--- src/rtl/bg_tile_fetcher_pkg.sv ---
// Shared definitions for the background tile fetcher: FSM states, nametable/attribute
// offsets, mirroring codes, the queued tile record and address helpers.
package bg_tile_fetcher_pkg;

    typedef enum logic [2:0] {
        ST_IDLE  = 3'd0,
        ST_NT    = 3'd1,
        ST_AT    = 3'd2,
        ST_PLO   = 3'd3,
        ST_PHI   = 3'd4,
        ST_PUSH  = 3'd5,
        ST_DRAIN = 3'd6
    } fetch_state_t;

    localparam logic [15:0] NT_STRIDE    = 16'h0400;
    localparam logic [15:0] ATTR_OFF     = 16'h03C0;
    localparam logic [15:0] PT_PLANE_OFF = 16'h0008;

    localparam logic [1:0] MIR_VERT      = 2'd0;
    localparam logic [1:0] MIR_HORIZ     = 2'd1;
    localparam logic [1:0] MIR_SINGLE_LO = 2'd2;
    localparam logic [1:0] MIR_SINGLE_HI = 2'd3;

    typedef struct packed {
        logic [7:0] pat_lo;
        logic [7:0] pat_hi;
        logic [1:0] pal;
        logic [2:0] fine_x;
    } tile_t;

    function automatic logic [15:0] nt_addr(input logic [15:0] base, input logic [1:0] sel,
                                            input logic [4:0] tr, input logic [4:0] tc);
        return base + (NT_STRIDE * {14'd0, sel}) + {6'd0, tr, 5'd0} + {11'd0, tc};
    endfunction

    // One attribute byte covers a 4x4 tile block, so only the upper 3 bits of tr/tc select it.
    function automatic logic [15:0] at_addr(input logic [15:0] base, input logic [1:0] sel,
                                            input logic [4:0] tr, input logic [4:0] tc);
        return base + (NT_STRIDE * {14'd0, sel}) + ATTR_OFF + {10'd0, tr[4:2], 3'd0}
               + {13'd0, tc[4:2]};
    endfunction

    function automatic logic [1:0] mirror_sel(input logic [1:0] mode, input logic [1:0] sel);
        logic [1:0] res;
        case (mode)
            MIR_VERT:      res = {1'b0, sel[0]};
            MIR_HORIZ:     res = {1'b0, sel[1]};
            MIR_SINGLE_LO: res = 2'b00;
            default:       res = 2'b01;
        endcase
        return res;
    endfunction

endpackage

--- src/rtl/bg_tile_fetcher_fifo.sv ---
// Lookahead queue of finished tiles between the fetch FSM and the pixel shifter.
// Power-of-two depth, valid/ready pop, synchronous flush, occupancy count.
module bg_tile_fetcher_fifo
    import bg_tile_fetcher_pkg::*;
#(
    parameter int DEPTH = 2,
    localparam int AW   = (DEPTH > 1) ? $clog2(DEPTH) : 1
) (
    input  logic          clk,
    input  logic          rst_n,
    input  logic          flush,
    input  logic          push,
    input  tile_t         din,
    input  logic          pop,
    output tile_t         dout,
    output logic          valid,
    output logic [AW:0]   count
);

    localparam logic [AW:0] DEPTH_C = (AW+1)'(DEPTH);

    tile_t          mem [DEPTH];
    logic [AW-1:0]  wr_ptr;
    logic [AW-1:0]  rd_ptr;
    logic           pop_fire;
    logic           push_fire;

    assign valid     = (count != '0);
    assign pop_fire  = pop & valid;
    // A pop in the same cycle frees the slot, so push at full is still accepted.
    assign push_fire = push & ((count < DEPTH_C) | pop_fire);
    assign dout      = valid ? mem[rd_ptr] : '0;

    always_ff @(posedge clk) begin
        if (push_fire) begin
            mem[wr_ptr] <= din;
        end
    end

    always_ff @(posedge clk or negedge rst_n) begin
        if (!rst_n) begin
            wr_ptr <= '0;
            rd_ptr <= '0;
            count  <= '0;
        end else if (flush) begin
            wr_ptr <= '0;
            rd_ptr <= '0;
            count  <= '0;
        end else begin
            if (push_fire) begin
                wr_ptr <= wr_ptr + 1'b1;
            end
            if (pop_fire) begin
                rd_ptr <= rd_ptr + 1'b1;
            end
            case ({push_fire, pop_fire})
                2'b10:   count <= count + 1'b1;
                2'b01:   count <= count - 1'b1;
                default: count <= count;
            endcase
        end
    end

endmodule

--- src/rtl/bg_tile_fetcher.sv ---
// Background tile fetcher: scroll-adjusted screen coords -> NT/AT/pattern fetches over a
// req/ack VRAM port, finished tiles queued for the shifter. Define MIRROR_REMAP_EN to remap NT/AT bits [11:10].
module bg_tile_fetcher
    import bg_tile_fetcher_pkg::*;
#(
    parameter int          FIFO_DEPTH = 2,
    parameter logic [15:0] NT_BASE    = 16'h2000,
    parameter logic [15:0] PT_HI_BASE = 16'h1000
) (
    input  logic                          clk,
    input  logic                          rst_n,
    input  logic                          flush,
    input  logic                          req_valid,
    output logic                          req_ready,
    input  logic [8:0]                    req_row,
    input  logic [8:0]                    req_col,
    input  logic [15:0]                   scroll,
    input  logic [7:0]                    ppu_ctrl1,
    input  logic [1:0]                    mirror_mode,
    output logic                          mem_req,
    output logic [15:0]                   mem_addr,
    input  logic                          mem_ack,
    input  logic [7:0]                    mem_rdata,
    output logic                          tile_valid,
    input  logic                          tile_ready,
    output logic [7:0]                    tile_pat_lo,
    output logic [7:0]                    tile_pat_hi,
    output logic [1:0]                    tile_pal,
    output logic [2:0]                    tile_fine_x,
    output logic [$clog2(FIFO_DEPTH):0]   fifo_count
);

    localparam int          CW      = $clog2(FIFO_DEPTH) + 1;
    localparam logic [CW-1:0] DEPTH_C = CW'(FIFO_DEPTH);

    fetch_state_t state;
    logic [1:0]   sel_reg;
    logic [4:0]   tr_reg;
    logic [4:0]   tc_reg;
    logic [2:0]   fy_reg;
    logic [2:0]   fine_x_reg;
    logic         pt_hi_reg;
    logic [7:0]   idx_reg;
    logic [1:0]   pal_reg;
    logic [7:0]   lo_reg;
    logic [7:0]   hi_reg;

    logic [10:0]  row_sum;
    logic [8:0]   row_wrap;
    logic [8:0]   col_wrap;
    logic [7:0]   r_local;
    logic [1:0]   raw_sel;
    logic [1:0]   eff_sel;
    logic [2:0]   attr_shift;
    logic [7:0]   attr_shifted;
    logic         fifo_push;
    tile_t        fifo_din;
    tile_t        fifo_dout;

    // Scrolled coordinates for the request currently on the inputs.
    always_comb begin
        row_sum = {2'b00, req_row} + {3'b000, scroll[15:8]} + (ppu_ctrl1[1] ? 11'd240 : 11'd0);
        if (row_sum >= 11'd960) begin
            row_wrap = 9'(row_sum - 11'd960);
        end else if (row_sum >= 11'd480) begin
            row_wrap = 9'(row_sum - 11'd480);
        end else begin
            row_wrap = row_sum[8:0];
        end
        col_wrap = req_col + {1'b0, scroll[7:0]} + {ppu_ctrl1[0], 8'd0};
        raw_sel  = {row_wrap >= 9'd240, col_wrap[8]};
        r_local  = (row_wrap >= 9'd240) ? 8'(row_wrap - 9'd240) : row_wrap[7:0];
    end

`ifdef MIRROR_REMAP_EN
    assign eff_sel = mirror_sel(mirror_mode, raw_sel);
    logic unused_bits;
    assign unused_bits = ^{ppu_ctrl1[7:5], ppu_ctrl1[3:2], col_wrap[2:0]};
`else
    assign eff_sel = raw_sel;
    logic unused_bits;
    assign unused_bits = ^{mirror_mode, ppu_ctrl1[7:5], ppu_ctrl1[3:2], col_wrap[2:0]};
`endif

    assign attr_shift   = {tr_reg[1], tc_reg[1], 1'b0};
    assign attr_shifted = mem_rdata >> attr_shift;

    assign req_ready = rst_n & (state == ST_IDLE) & (fifo_count < DEPTH_C) & ~flush;

    always_ff @(posedge clk or negedge rst_n) begin
        if (!rst_n) begin
            state      <= ST_IDLE;
            mem_req    <= 1'b0;
            mem_addr   <= 16'h0000;
            sel_reg    <= 2'b00;
            tr_reg     <= 5'd0;
            tc_reg     <= 5'd0;
            fy_reg     <= 3'd0;
            fine_x_reg <= 3'd0;
            pt_hi_reg  <= 1'b0;
            idx_reg    <= 8'h00;
            pal_reg    <= 2'b00;
            lo_reg     <= 8'h00;
            hi_reg     <= 8'h00;
        end else if (flush) begin
            // An outstanding bus read is never abandoned; wait out its ack and drop the data.
            if (mem_req && !mem_ack) begin
                state <= ST_DRAIN;
            end else begin
                state   <= ST_IDLE;
                mem_req <= 1'b0;
            end
        end else begin
            case (state)
                ST_IDLE: begin
                    if (req_valid && req_ready) begin
                        sel_reg    <= eff_sel;
                        tr_reg     <= r_local[7:3];
                        tc_reg     <= col_wrap[7:3];
                        fy_reg     <= r_local[2:0];
                        fine_x_reg <= req_col[2:0];
                        pt_hi_reg  <= ppu_ctrl1[4];
                        mem_req    <= 1'b1;
                        mem_addr   <= nt_addr(NT_BASE, eff_sel, r_local[7:3], col_wrap[7:3]);
                        state      <= ST_NT;
                    end
                end
                ST_NT: begin
                    if (mem_ack) begin
                        idx_reg  <= mem_rdata;
                        mem_addr <= at_addr(NT_BASE, sel_reg, tr_reg, tc_reg);
                        state    <= ST_AT;
                    end
                end
                ST_AT: begin
                    if (mem_ack) begin
                        pal_reg  <= attr_shifted[1:0];
                        mem_addr <= (pt_hi_reg ? PT_HI_BASE : 16'h0000)
                                    + {4'd0, idx_reg, 4'd0} + {13'd0, fy_reg};
                        state    <= ST_PLO;
                    end
                end
                ST_PLO: begin
                    if (mem_ack) begin
                        lo_reg   <= mem_rdata;
                        mem_addr <= mem_addr + PT_PLANE_OFF;
                        state    <= ST_PHI;
                    end
                end
                ST_PHI: begin
                    if (mem_ack) begin
                        hi_reg  <= mem_rdata;
                        mem_req <= 1'b0;
                        state   <= ST_PUSH;
                    end
                end
                ST_PUSH: begin
                    state <= ST_IDLE;
                end
                ST_DRAIN: begin
                    if (mem_ack) begin
                        mem_req <= 1'b0;
                        state   <= ST_IDLE;
                    end
                end
                default: begin
                    state   <= ST_IDLE;
                    mem_req <= 1'b0;
                end
            endcase
        end
    end

    assign fifo_push       = (state == ST_PUSH) & ~flush;
    assign fifo_din.pat_lo = lo_reg;
    assign fifo_din.pat_hi = hi_reg;
    assign fifo_din.pal    = pal_reg;
    assign fifo_din.fine_x = fine_x_reg;

    bg_tile_fetcher_fifo #(
        .DEPTH (FIFO_DEPTH)
    ) u_fifo (
        .clk   (clk),
        .rst_n (rst_n),
        .flush (flush),
        .push  (fifo_push),
        .din   (fifo_din),
        .pop   (tile_ready),
        .dout  (fifo_dout),
        .valid (tile_valid),
        .count (fifo_count)
    );

    assign tile_pat_lo = fifo_dout.pat_lo;
    assign tile_pat_hi = fifo_dout.pat_hi;
    assign tile_pal    = fifo_dout.pal;
    assign tile_fine_x = fifo_dout.fine_x;

endmodule

--- config.mk ---
export PLATFORM = asap7
export DESIGN_NAME = bg_tile_fetcher
export DESIGN_NICKNAME = d
export VERILOG_FILES = /design/src/rtl/bg_tile_fetcher_pkg.sv /design/src/rtl/bg_tile_fetcher_fifo.sv /design/src/rtl/bg_tile_fetcher.sv
export SDC_FILE = /design/constraint.sdc
export NUM_CORES = 1
export LEC_CHECK = 0
export BUFFER_PORTS_ARGS = -buffer_cell BUFx2_ASAP7_75t_R
export CORE_ASPECT_RATIO = 1.75
export CORE_MARGIN = 1.2
export CORE_UTILIZATION = 59
export CORNER = BC
export CTS_CLUSTER_DIAMETER = 5
export DETAILED_ROUTE_END_ITERATION = 12
export PLACE_DENSITY_LB_ADDON = 0.05
export SKIP_CTS_REPAIR_TIMING = 1
export SLEW_MARGIN = 15
export SYNTH_ARGS = -nofsm -noshare
export SYNTH_HDL_FRONTEND = slang
export SYNTH_HIERARCHICAL = 1
export SYNTH_MINIMUM_KEEP_SIZE = 0
export SYNTH_SLANG_ARGS = --single-unit
export TNS_END_PERCENT = 1
--- constraint.sdc ---
# times in ps, capacitances in fF
create_clock -name clk -period 320 [get_ports clk]
set_input_delay 16 -clock clk [delete_from_list [all_inputs] [get_ports clk]]
set_output_delay 16 -clock clk [all_outputs]
set_load 1 [all_outputs]
==> run summary, run 1 <==
Setup repair after global routing left no endpoint under its margin. In this run the standard cell core region covers 157 um2. Max-cap violations in this run came to 0. The mean routed wirelength per cell came out at approximately 1.9 um.

After synthesis, the largest area contributor takes up a little over a quarter of total cell area. The via density per instance is between 6 and 7. The source of the critical timing path is mem_addr[3].

The number of fill cells in the layout came out at 896. The required time of the critical path came out at about 360 ps. The first global-routing pass estimated around 3 mm of wire. The final global-route overflow total came out at 0.

The setup TNS after final layout came out at 0 ps. The final critical path time including I/O delays and setup is ~290 ps. The layout cell share with drive strength beyond 1 came out at ~38%. The overall routed net length came out at slightly below 2 mm.

The placer's final routability congestion estimate came out at approximately 0.54. The critical path endpoint is mem_addr[15]. The relative area change from synthesis to final layout came out at 17.3%.

The flow ran to the end, and the final reports show no timing, DRC or antenna violations. Static timing analysis puts the maximum clock frequency at approximately 3.5 GHz. The residual DRC count is 0. The most used flip-flop cell after synthesis is DFFASRHQNx1. A synthesized cell averages 0.134 um2. The main combinational cell family by area after synthesis is compound AO/OA/AOI/OAI gates.

The vertical extent of the die is 19.2 um. The area fraction in compound gates after synthesis came out at between 20% and 30%. The critical path depth came out at 9. The slowest stage of the critical path belongs to the cell DFFASRHQNx1. INVx1 is the most common cell in the netlist. The part of the power in combinational logic came out at 46.3%. Summed over all cells, the static leakage comes to ~63 nW. The number of hold-slack violations in the final timing report was 0. The number of H-tree branching levels came out at 3.

The internal power summed over all cells is roughly 1.5 mW. The critical path goes through OR3x1 -> OR3x1 -> OR2x2 -> OR3x1 -> OR3x1 -> OR3x1 -> OR2x2 -> XNOR2x1 -> AND2x2. The number of placement rows is about 60. The total number of clock tree sinks is between 100 and 150. In the final layout, the registers with the most flip-flops are u_fifo/mem x42, mem_addr x16. The first-pass iteration count of the detailed router came out at 6.

For this design the ratio of total power to cell area is 21300 nW/um2. After legalization and detailed placement, the total HPWL measured approximately 1.5 mm. The critical path is of the reg2reg type. The count of input and output buffers came out at 92.

Between clock sinks in the finished design, the worst skew comes to around 4.4 ps. The reg2reg setup slack came out at roughly 35 ps. The number of top-level pins came out at 100.

The final worst hold slack is ~2.3 ps. For this block, the initial DRC count from the detailed router was just under 200. Net switching is 36.9% of the power.

TritonCTS built the clock tree. The total global-route track usage came out at 10.0%. The number of nets in the finished design came out at approximately 970. In this design, the critical path's most frequently occurring cell is OR3x1. The final critical-path share of the clock period came out at slightly below 90%. The arrival time at the worst endpoint came out at approximately 320 ps.

The die outline area came out at approximately 230 um2. Of the total synthesized cell area, the portion taken by XOR and XNOR cells is 4.89%. The final setup violation count came out at 0. The capturing element type of the critical path is a flip-flop.

Summing the areas of all and, or, nand and nor instances in the mapped netlist gives ~20% of the synthesized area. The buffer type at the clock tree root is BUFx4. Of the total power, registers draw about two fifths. In this run the tightest slew margin relative to its limit is between 40% and 50%. The min-delay analysis places its worst path in the category in2async. The depth of the worst register-to-register path came out at 9. The endpoint identified for the worst register-to-register timing path is mem_addr[15]. The buffer and inverter count on the worst path came out at 0. The number of diodes is 0. Of the total synthesized cell area, the portion taken by full adders, half adders and majority gates is 2.18%. The vias after detailed routing came out at 6933. Entering global routing, the biggest net connects 68 pins.

The switching power total came out at 0.881 mW. The register bit total from synthesis came out at between 100 and 150. The worst setup path is launched from a flip-flop. The share of total power in the clock network came out at 13.7%.

The initial core utilization is around 61%. Power comes to roughly 2.4 mW. The startpoint identified for the worst register-to-register timing path is mem_addr[3]. DFFASRHQNx1 takes more of the synthesized area than any other cell. The Yosys step of the flow raised 33 warnings.

The maximum resistive drop on vdd is about 6.8 mV. After synthesis, the cell types taking the most area are DFFASRHQNx1, DFFHQNx1, NAND2x1. Clock-pin slew was measured on the worst setup and hold paths at 26 ps.

The commonest cells after synthesis are INVx1, DFFASRHQNx1, NAND2x1. The slew of the pin with the lowest slew margin came out at 189 ps. The buffer levels on the longest clock path is 2. The die width is 12.0 um. The post-synthesis async set-or-reset flop share came out at between 60 and 70%.

The post-synth design cell area came out at ~95 um2. The cell class contributing the biggest share of worst-path delay is simple AND/OR/NAND/NOR gates. The post-detailed-route count of antenna-violating nets came out at 0.

The via count of the first global-routing pass was 6500. The cell count after synthesis came out at about 710. The final design utilization came out at 71.1%. u_fifo/mem holds more flip-flops than any other register. For the worst-skew pair, the clock arrives at the later sink with an insertion delay of 52 ps. The part of the Yosys area used for sequential elements is roughly 40%. The post-synthesis cell type count came out at 48. The critical-path maximum fanout is 5.

The register with the most flip-flops in the layout has 42 of them. The clock buffer count from CTS is 9. The final max-slew violation count is 0.

The delay of the slowest critical-path stage came out at slightly below 60 ps.
-- cells in the final DEF, fill, tap and decap left out, types with 29 or more instances in the layout --
cell and instances:
DFFASRHQNx1 67, INVx1 86, NOR2x1 59, OA21x2 44, TIEHIx1 67, NAND2x1 66
AO21x1 63, DFFHQNx1 42, OA211x2 29, BUFx2 132
-- per-stage QoR --
step / cells / setup WS (ps) / cell area, um2
2_1_floorplan: 779 / 32.4 / 98.3
5_1_grt: 1031 / 30.9 / 112
3_3_place_gp: 976 / 7.06 / 107
3_5_place_dp: 976 / 1.07 / 107
4_1_cts: 992 / 38.1 / 109
6_report: 1031 / 34.5 / 112
-- metal layers --
| metal | track usage [%] | share of wire [%] | wire (um) | vias to the layer above |
|---|---|---|---|---|
| M1 | - | - | - | 2692 |
| M2 | 18.0 | 30 | 588 | 3777 |
| M3 | 24.6 | 59 | 1160 | 391 |
| M4 | 2.57 | 7.6 | 149 | 73 |
| M5 | 2.83 | 3.4 | 67 | 0 |
| M6 | 0 | 0 | 0 | 0 |
| M7 | 0 | 0 | 0 | - |
-- how the worst min path moves through the flow --
stage                    endpoint          from  cells after the start  slack (ps)
global placement        pt_hi_reg  ppu_ctrl1[4]                      2          31
CTS                     pt_hi_reg  ppu_ctrl1[4]                      2         -26
finish                  fy_reg[0]         rst_n                      3           2
global route             state[2]       mem_ack                      4         0.6
detailed placement      pt_hi_reg  ppu_ctrl1[4]                      2          31
floorplan           fine_x_reg[0]         rst_n                      0        -0.9
-- kinds of logic after synthesis --
group                      Yosys count
AOI/OAI and AO/OA                  219
DFF                                109
other                                2
xor gates and xnor gates            29
and+or+nand+nor                    215
buffers and inverters              128
adders and majority gates           12
-- tightest hold or removal path, stage by stage --
cell	delay (ps)
BUFx2	10
BUFx2	13
BUFx3	47
-- power groups by stage --
stage	clock, mW	sequential [mW]	combinational (mW)
floorplan	0	0.948	0.928
global placement	0	0.967	1.07
detailed placement	0	0.970	1.09
CTS	0.326	0.953	1.09
global route	0.344	0.964	1.15
finish	0.328	0.953	1.11
-- final cells by class --
cell class / count / area (um2) / area share [%]
multi-input cells: 475 / 49.9 / 44.5
flip-flops and latches: 109 / 37.6 / 33.6
repair buffers: 154 / 11.7 / 10.4
inverters: 88 / 3.89 / 3.48
well taps: 122 / 3.56 / 3.18
tie cells: 67 / 2.93 / 2.62
clock buffers: 11 / 1.43 / 1.28
clock inverters: 5 / 0.991 / 0.885
Power figures use the tool's default switching activity.
==> inputs of run 2 (changes only) <==
CORE_UTILIZATION = 60   (was 59)
CTS_BUF_LIST = BUFx4_ASAP7_75t_R   (was default)
==> run 2 against run 1 <==
Against the previous run: worst hold slack worse by 1.4 ps; combinational power about the same; flip-flop and latch count is the same; die area is 1.4% lower; final cell count hardly changed; core utilization rose by 0.68 points; first-iteration DRC count shrank 41%; setup slack improved by 3.4 ps; critical path type unchanged; largest power group unchanged; highest routed layer unchanged.
==> run summary, run 2 (synthesis gave the netlist of run 1 again) <==
The residual DRC count is 0 (unchanged). The first-pass iteration count of the detailed router came out at 4 (-2). The standard cell area after detailed placement is 107 um2 (-0.16%). The post-detailed-route count of antenna-violating nets is 0 (unchanged). The flow ran to the end, and the final reports show no timing, DRC or antenna violations. The required time of the critical path was 360 ps (about the same). The initial core utilization is 61.3% (+0.69 points). Walking the worst path, the cells encountered are OR3x1 -> OR3x1 -> OR2x2 -> OR3x1 -> OR3x1 -> OR3x1 -> OR2x2 -> XNOR2x1 -> AND2x2. Leaving out fill and tap cells, the most frequent cell in the layout is BUFx2. The most flop-heavy register is u_fifo/mem. The clock input transition at the sequential cells of the worst setup and hold paths came to 26 ps (about the same). The final design area excluding fillers is 112 um2 (-0.18%). The die outline area is 228 um2 (-1.4%). The half-perimeter wire length of the detailed placement result is 1.50 mm (-0.35%). The total global-route track usage is 10.3% (+0.28 points).

The via density per instance came to 6.68 (-0.64%). The final global-route overflow total is 0 (unchanged). The vias after detailed routing is 6882 (-0.74%). The clock buffer count from CTS was 9 (unchanged). The relative slew slack was 45.0% (+4.0 points).

The flip-flop count of the largest register after layout was 42 (unchanged). TritonCTS built the clock tree. The mean routed wirelength per cell was 1.91 um (+0.51%). The buffer levels on the longest clock path is 2 (unchanged). In the final layout, the registers with the most flip-flops are u_fifo/mem x42, mem_addr x16.

The final setup violation count came to 0 (unchanged). The slew of the pin with the lowest slew margin came to 176 ps (-12.8 ps). The final design utilization is 71.8% (+0.68 points). The placer's final routability congestion estimate is 0.543 (+0.35%). The cell family contributing the most delay on the critical path is simple AND/OR/NAND/NOR gates. The largest net degree at the start of global routing came to 68 (unchanged). The capturing element type of the critical path is a flip-flop. The final critical path time including I/O delays and setup was 282 ps (-3.39 ps).

The final critical-path share of the clock period came to 88.1% (-1.1 points). The static power due to leakage is 62.1 nW (-0.85%). The initial DRC count came out at 116 (-41%). The arrival time at the worst endpoint is 322 ps (-3 ps). The buffer and inverter count on the worst path is 0 (unchanged). The number of placement rows came out at 61 (unchanged). The setup TNS after final layout came out at 0 ps (unchanged).

STA classifies the critical path startpoint as a flip-flop. The wire length of the first global-routing pass came out at 3.08 mm (+0.59%). The maximum resistive drop on vdd is 6.51 mV (-4.3%). The largest individual stage delay along the critical path comes from the cell DFFASRHQNx1. The number of H-tree branching levels came out at 3 (unchanged). The final worst hold slack is 0.822 ps (-1.44 ps). CTS placed an instance of BUFx4 at the clock tree root. The vertical extent of the die came out at 19.1 um (-0.73%). The critical-path maximum fanout is 5 (unchanged). The library cell appearing most often on the critical path is OR3x1.

The number of hold-slack violations in the final timing report came out at 0 (unchanged). The relative area change from synthesis to final layout came out at 17.1%. The number of nets in the finished design is 968 (-0.10%). The class of the tightest hold or removal check is in2reg. Setup repair after global routing left no endpoint under its margin. The total number of clock tree sinks is 109 (unchanged). The die width is 11.9 um (-0.67%). The peak clock frequency supported by timing came out at 3.55 GHz (+1.2%). The worst setup slack after layout is 37.9 ps (+3.39 ps). The number of max-cap violations came out at 0 (unchanged).

The clock insertion delay at the later pin of the skew report is 51 ps (about the same). The library cells used most frequently in the layout, excluding fill and tap cells, are BUFx2, INVx1, DFFASRHQNx1, TIEHIx1, NAND2x1. The setup path with the least slack is of type reg2reg. The count of input and output buffers is 92 (unchanged).

The standard cell core area is 156 um2 (-1.1%). The via count of the first global-routing pass is 6557 (+0.88%). The layout cell share with drive strength beyond 1 is 37.7% (-0.069 points). The number of diodes is 0 (unchanged). The post-placement worst setup slack is -0.995 ps (-2.06 ps).

The final max-slew violation count came to 0 (unchanged). The power density over cell area came to 21000 nW/um2 (-1.3%). The delay of the slowest critical-path stage is 58 ps (about the same). The overall routed net length came out at 1.97 mm (+0.41%). The final worst clock skew is 4.17 ps (-0.265 ps). The number of top-level pins is 100 (unchanged).
## run 2: cell types whose count changed in the layout (fill, tap and decap cells not counted)
cell | previous run | this run
BUFx24 | 1 | 0
CKINVDCx5p33 | 0 | 1
BUFx3 | 21 | 19
INVx2 | 1 | 2
INVx6 | 1 | 3
INVx5 | 2 | 0
## run 2: metrics by stage
stage	total power, mW	cells
2_1_floorplan	1.88	779
6_report	2.35	1030
3_5_place_dp	2.06	974
3_3_place_gp	2.03	974
5_1_grt	2.43	1030
4_1_cts	2.33	990
## run 2: tightest hold or removal path, stage by stage
cell	delay (ps)
BUFx2	15
AO21x1	14
OA21x2	13
NOR2x1	6
## run 2: where the power goes
part | internal [mW] | leakage [nW] | switching (mW)
sequential | 0.790 | 13.7 | 0.163
clock | 0.0900 | 1.36 | 0.201
combinational | 0.585 | 47.0 | 0.523
total | 1.47 | 62.1 | 0.886
## run 2: path summary, 6_finish.rpt
| kind | from | endpoint | slack, ps | cells after the start |
|---|---|---|---|---|
| setup / recovery | mem_addr[3] | mem_addr[15] | 38 | 9 |
| hold / removal | mem_ack | state[2] | 0.8 | 4 |
| setup reg to reg | mem_addr[3] | mem_addr[15] | 38 | 9 |
| hold reg to reg | mem_addr[0] | mem_addr[0] | 41 | 1 |
| max in group asynchronous | rst_n | idx_reg[2] | 268 | 3 |
| min in group asynchronous | rst_n | fine_x_reg[0] | 5 | 3 |
## run 2: area by class of cell
class,instances,area (um2)
fillers,840,43.8
inverters,88,3.89
well taps,122,3.56
clock inverters,7,1.40
tie cells,67,2.93
multi-input cells,475,49.9
flip-flops and latches,109,37.6
clock buffers,9,0.919
repair buffers,153,11.6
## run 2: routing by layer
metal | vias to the layer above | wire length, um | global-route usage, %
M1 | 2690 | - | -
M2 | 3743 | 590 | 19.2
M3 | 368 | 1130 | 24.1
M4 | 81 | 148 | 2.48
M5 | 0 | 102 | 3.57
M6 | 0 | 0 | 0
M7 | - | 0 | 0
==> inputs of run 3 (changes only) <==
CORE_MARGIN = 1   (was 1.2)
CORE_UTILIZATION = 65   (was 60)
SLEW_MARGIN = 10   (was 15)
clock period = 330 ps   (was 320 ps; I/O delays follow)
==> run 3 against run 2 <==
Against the previous run: the run now ends with negative hold slack unresolved; global-route usage rose by 1.3 points; clock skew fell by 0.55 ps; first-iteration DRC count rose by 63%; die area fell by 12%; critical path depth did not move; via count rose by 1.5%; clock power fell by 8.9%; sequential power fell by 2.7%; wire length fell by 2.4%; setup slack got worse by 6.3 ps; power fell by 4.1%.
==> run summary, run 3 (synthesis gave the netlist of run 1 again) <==
The half-perimeter wire length of the detailed placement result came out at 1.46 mm (-2.7%). The final worst clock skew came to 3.62 ps (-0.548 ps). The buffer type at the clock tree root is BUFx4. The vertical extent of the die is 18.0 um (-5.5%). The relative slew slack came out at 44.8% (-0.23 points). The total global-route track usage is 11.5% (+1.3 points). The number of nets in the finished design was 964 (-0.41%). The setup path with the least slack is of type reg2reg. The number of max-cap violations came to 0 (unchanged). The number of hold-slack violations in the final timing report came out at 2 (+2). The final worst hold slack is -3.19 ps (-4.01 ps).

The tightest min-delay check is of the in2async type. The power density over cell area came out at 20300 nW/um2 (-3.4%). The number of H-tree branching levels was 3 (unchanged).

The static power due to leakage is 61.5 nW (-0.88%). The start of the worst register-to-register path is mem_addr[3]. Ranked by flip-flop count, first place goes to u_fifo/mem.

The final global-route overflow total is 0 (unchanged). The residual DRC count came out at 0 (unchanged). The M3 wire length is 1.14 mm (+1.2%).

The overall routed net length came to 1.92 mm (-2.4%). The buffer levels on the longest clock path is 2 (unchanged). The number of top-level pins came out at 100 (unchanged).

Compared with the post-synthesis result, the final layout area differs by 16.3%. The count of input and output buffers is 92 (unchanged). The placer's final routability congestion estimate is 0.552 (+1.5%). The startpoint type of the worst setup path is a flip-flop.

The critical-path maximum fanout is 5 (unchanged). The peak clock frequency supported by timing came out at 3.35 GHz (-5.5%). In the final layout, the registers with the most flip-flops are u_fifo/mem x42, mem_addr x16. The clock input transition at the sequential cells of the worst setup and hold paths is 24 ps (-2 ps).

The clock insertion delay at the later pin of the skew report is 51 ps (about the same). The standard cell core area is 145 um2 (-6.6%). The number of diodes came out at 0 (unchanged).

The total number of clock tree sinks is 109 (unchanged). The clock buffer count from CTS was 9 (unchanged). TritonCTS built the clock tree.

The final setup violation count is 0 (unchanged). The setup TNS after final layout is 0 ps (unchanged). The mean routed wirelength per cell came to 1.88 um (-1.6%). The run finished, with violations left.

The largest net degree at the start of global routing is 68 (unchanged). The initial core utilization came to 65.7% (+4.3 points). The post-detailed-route count of antenna-violating nets came to 0 (unchanged). In the layout the commonest cells are BUFx2, INVx1, DFFASRHQNx1, TIEHIx1, NAND2x1.

The arrival time at the worst endpoint was 336 ps (+14 ps). The final critical-path share of the clock period is 90.4% (+2.3 points). The vias after detailed routing was 6985 (+1.5%). The number of fill cells in the layout is 765 (-8.9%). The flip-flop count of the largest register after layout was 42 (unchanged). The checks that failed: negative hold slack. The die outline area came out at 201 um2 (-12%). The via density per instance is 6.83 (+2.3%). The maximum resistive drop on vdd is 6.08 mV (-6.7%). The slew of the pin with the lowest slew margin is 177 ps (+0.723 ps). The required time of the critical path came out at 368 ps (+8 ps). The overall power of the completed layout came out at 2.26 mW (-4.1%). The capturing element type of the critical path is a flip-flop. The layout cell share with drive strength beyond 1 came out at 37.3% (-0.39 points). The M2 routed wirelength after detailed routing was 565 um (-4.2%). The final max-slew violation count is 0 (unchanged). The die width came to 11.2 um (-6.5%). The via count of the first global-routing pass is 6516 (-0.63%). The number of placement rows came out at 59 (-3.3%).

The standard cell area after detailed placement is 106 um2 (-0.44%). The M4 wirelength from detailed routing came to 140 um (-5.4%). The commonest non-fill, non-tap cell in the layout is BUFx2. The first-pass iteration count of the detailed router was 4 (unchanged). In this run the worst setup path begins at mem_addr[3]. The wire length of the first global-routing pass came out at 3.02 mm (-1.8%). The final critical path time including I/O delays and setup came to 298 ps (+16.3 ps). The initial DRC count came out at 189 (+63%). Setup repair after global routing left no endpoint under its margin.

The final design area excluding fillers came out at 111 um2 (-0.70%).
==> run 3: final cells by class <==
cell class | count | area, um2 | area share [%]
inverter | 88 | 3.89 | 3.51
clock buffer | 10 | 1.02 | 0.919
timing repair buffer | 149 | 11.2 | 10.1
clock inverter | 6 | 0.977 | 0.880
tap | 118 | 3.44 | 3.10
multi-input combinational | 475 | 49.9 | 44.9
tie | 67 | 2.93 | 2.64
sequential | 109 | 37.6 | 33.9
==> run 3: power by group <==
part	leakage, nW	total, mW	switching, mW	internal, mW
sequential	13.7	0.927	0.161	0.766
clock	1.18	0.265	0.179	0.0865
combinational	46.6	1.06	0.502	0.561
total	61.5	2.26	0.841	1.41
==> run 3: path summary, 6_finish.rpt <==
path / to / slack (ps) / depth (start not counted)
max: mem_addr[15] / 32 / 9
min in group clk: tc_reg[4] / 4 / 4
min: fine_x_reg[2] / -3 / 2
max in group asynchronous: mem_addr[8] / 284 / 2
max reg2reg: mem_addr[15] / 32 / 9
min reg2reg: tr_reg[4] / 40 / 1
==> run 3: stage by stage <==
step	hold WS [ps]	setup slack [ps]	utilization, %	cells
CTS	-24.7	37.2	74.4	982
finish	-3.19	31.7	76.4	1022
detailed placement	31.9	1.20	73.0	966
global route	1.56	29.3	76.4	1022
floorplan	-0.403	41.9	-	779
global placement	31.3	5.84	73.0	966
==> run 3: worst max-delay path: stages, from the launching register on <==
cell and delay (ps):
DFFASRHQNx1 58, OR3x1 39, OR3x1 33, OR2x2 24, OR3x1 28, OR3x1 26
OR3x1 28, OR2x2 23, XNOR2x1 9, AND2x2 16
==> run 3: metal layers <==
metal,part of all wire [%],vias to the layer above,global-route usage (%)
M7,0,-,0
M2,29,3837,21.1
M1,-,2682,-
M5,4.0,0,3.77
M6,0,0,0
M4,7.3,82,2.58
M3,59,384,27.9
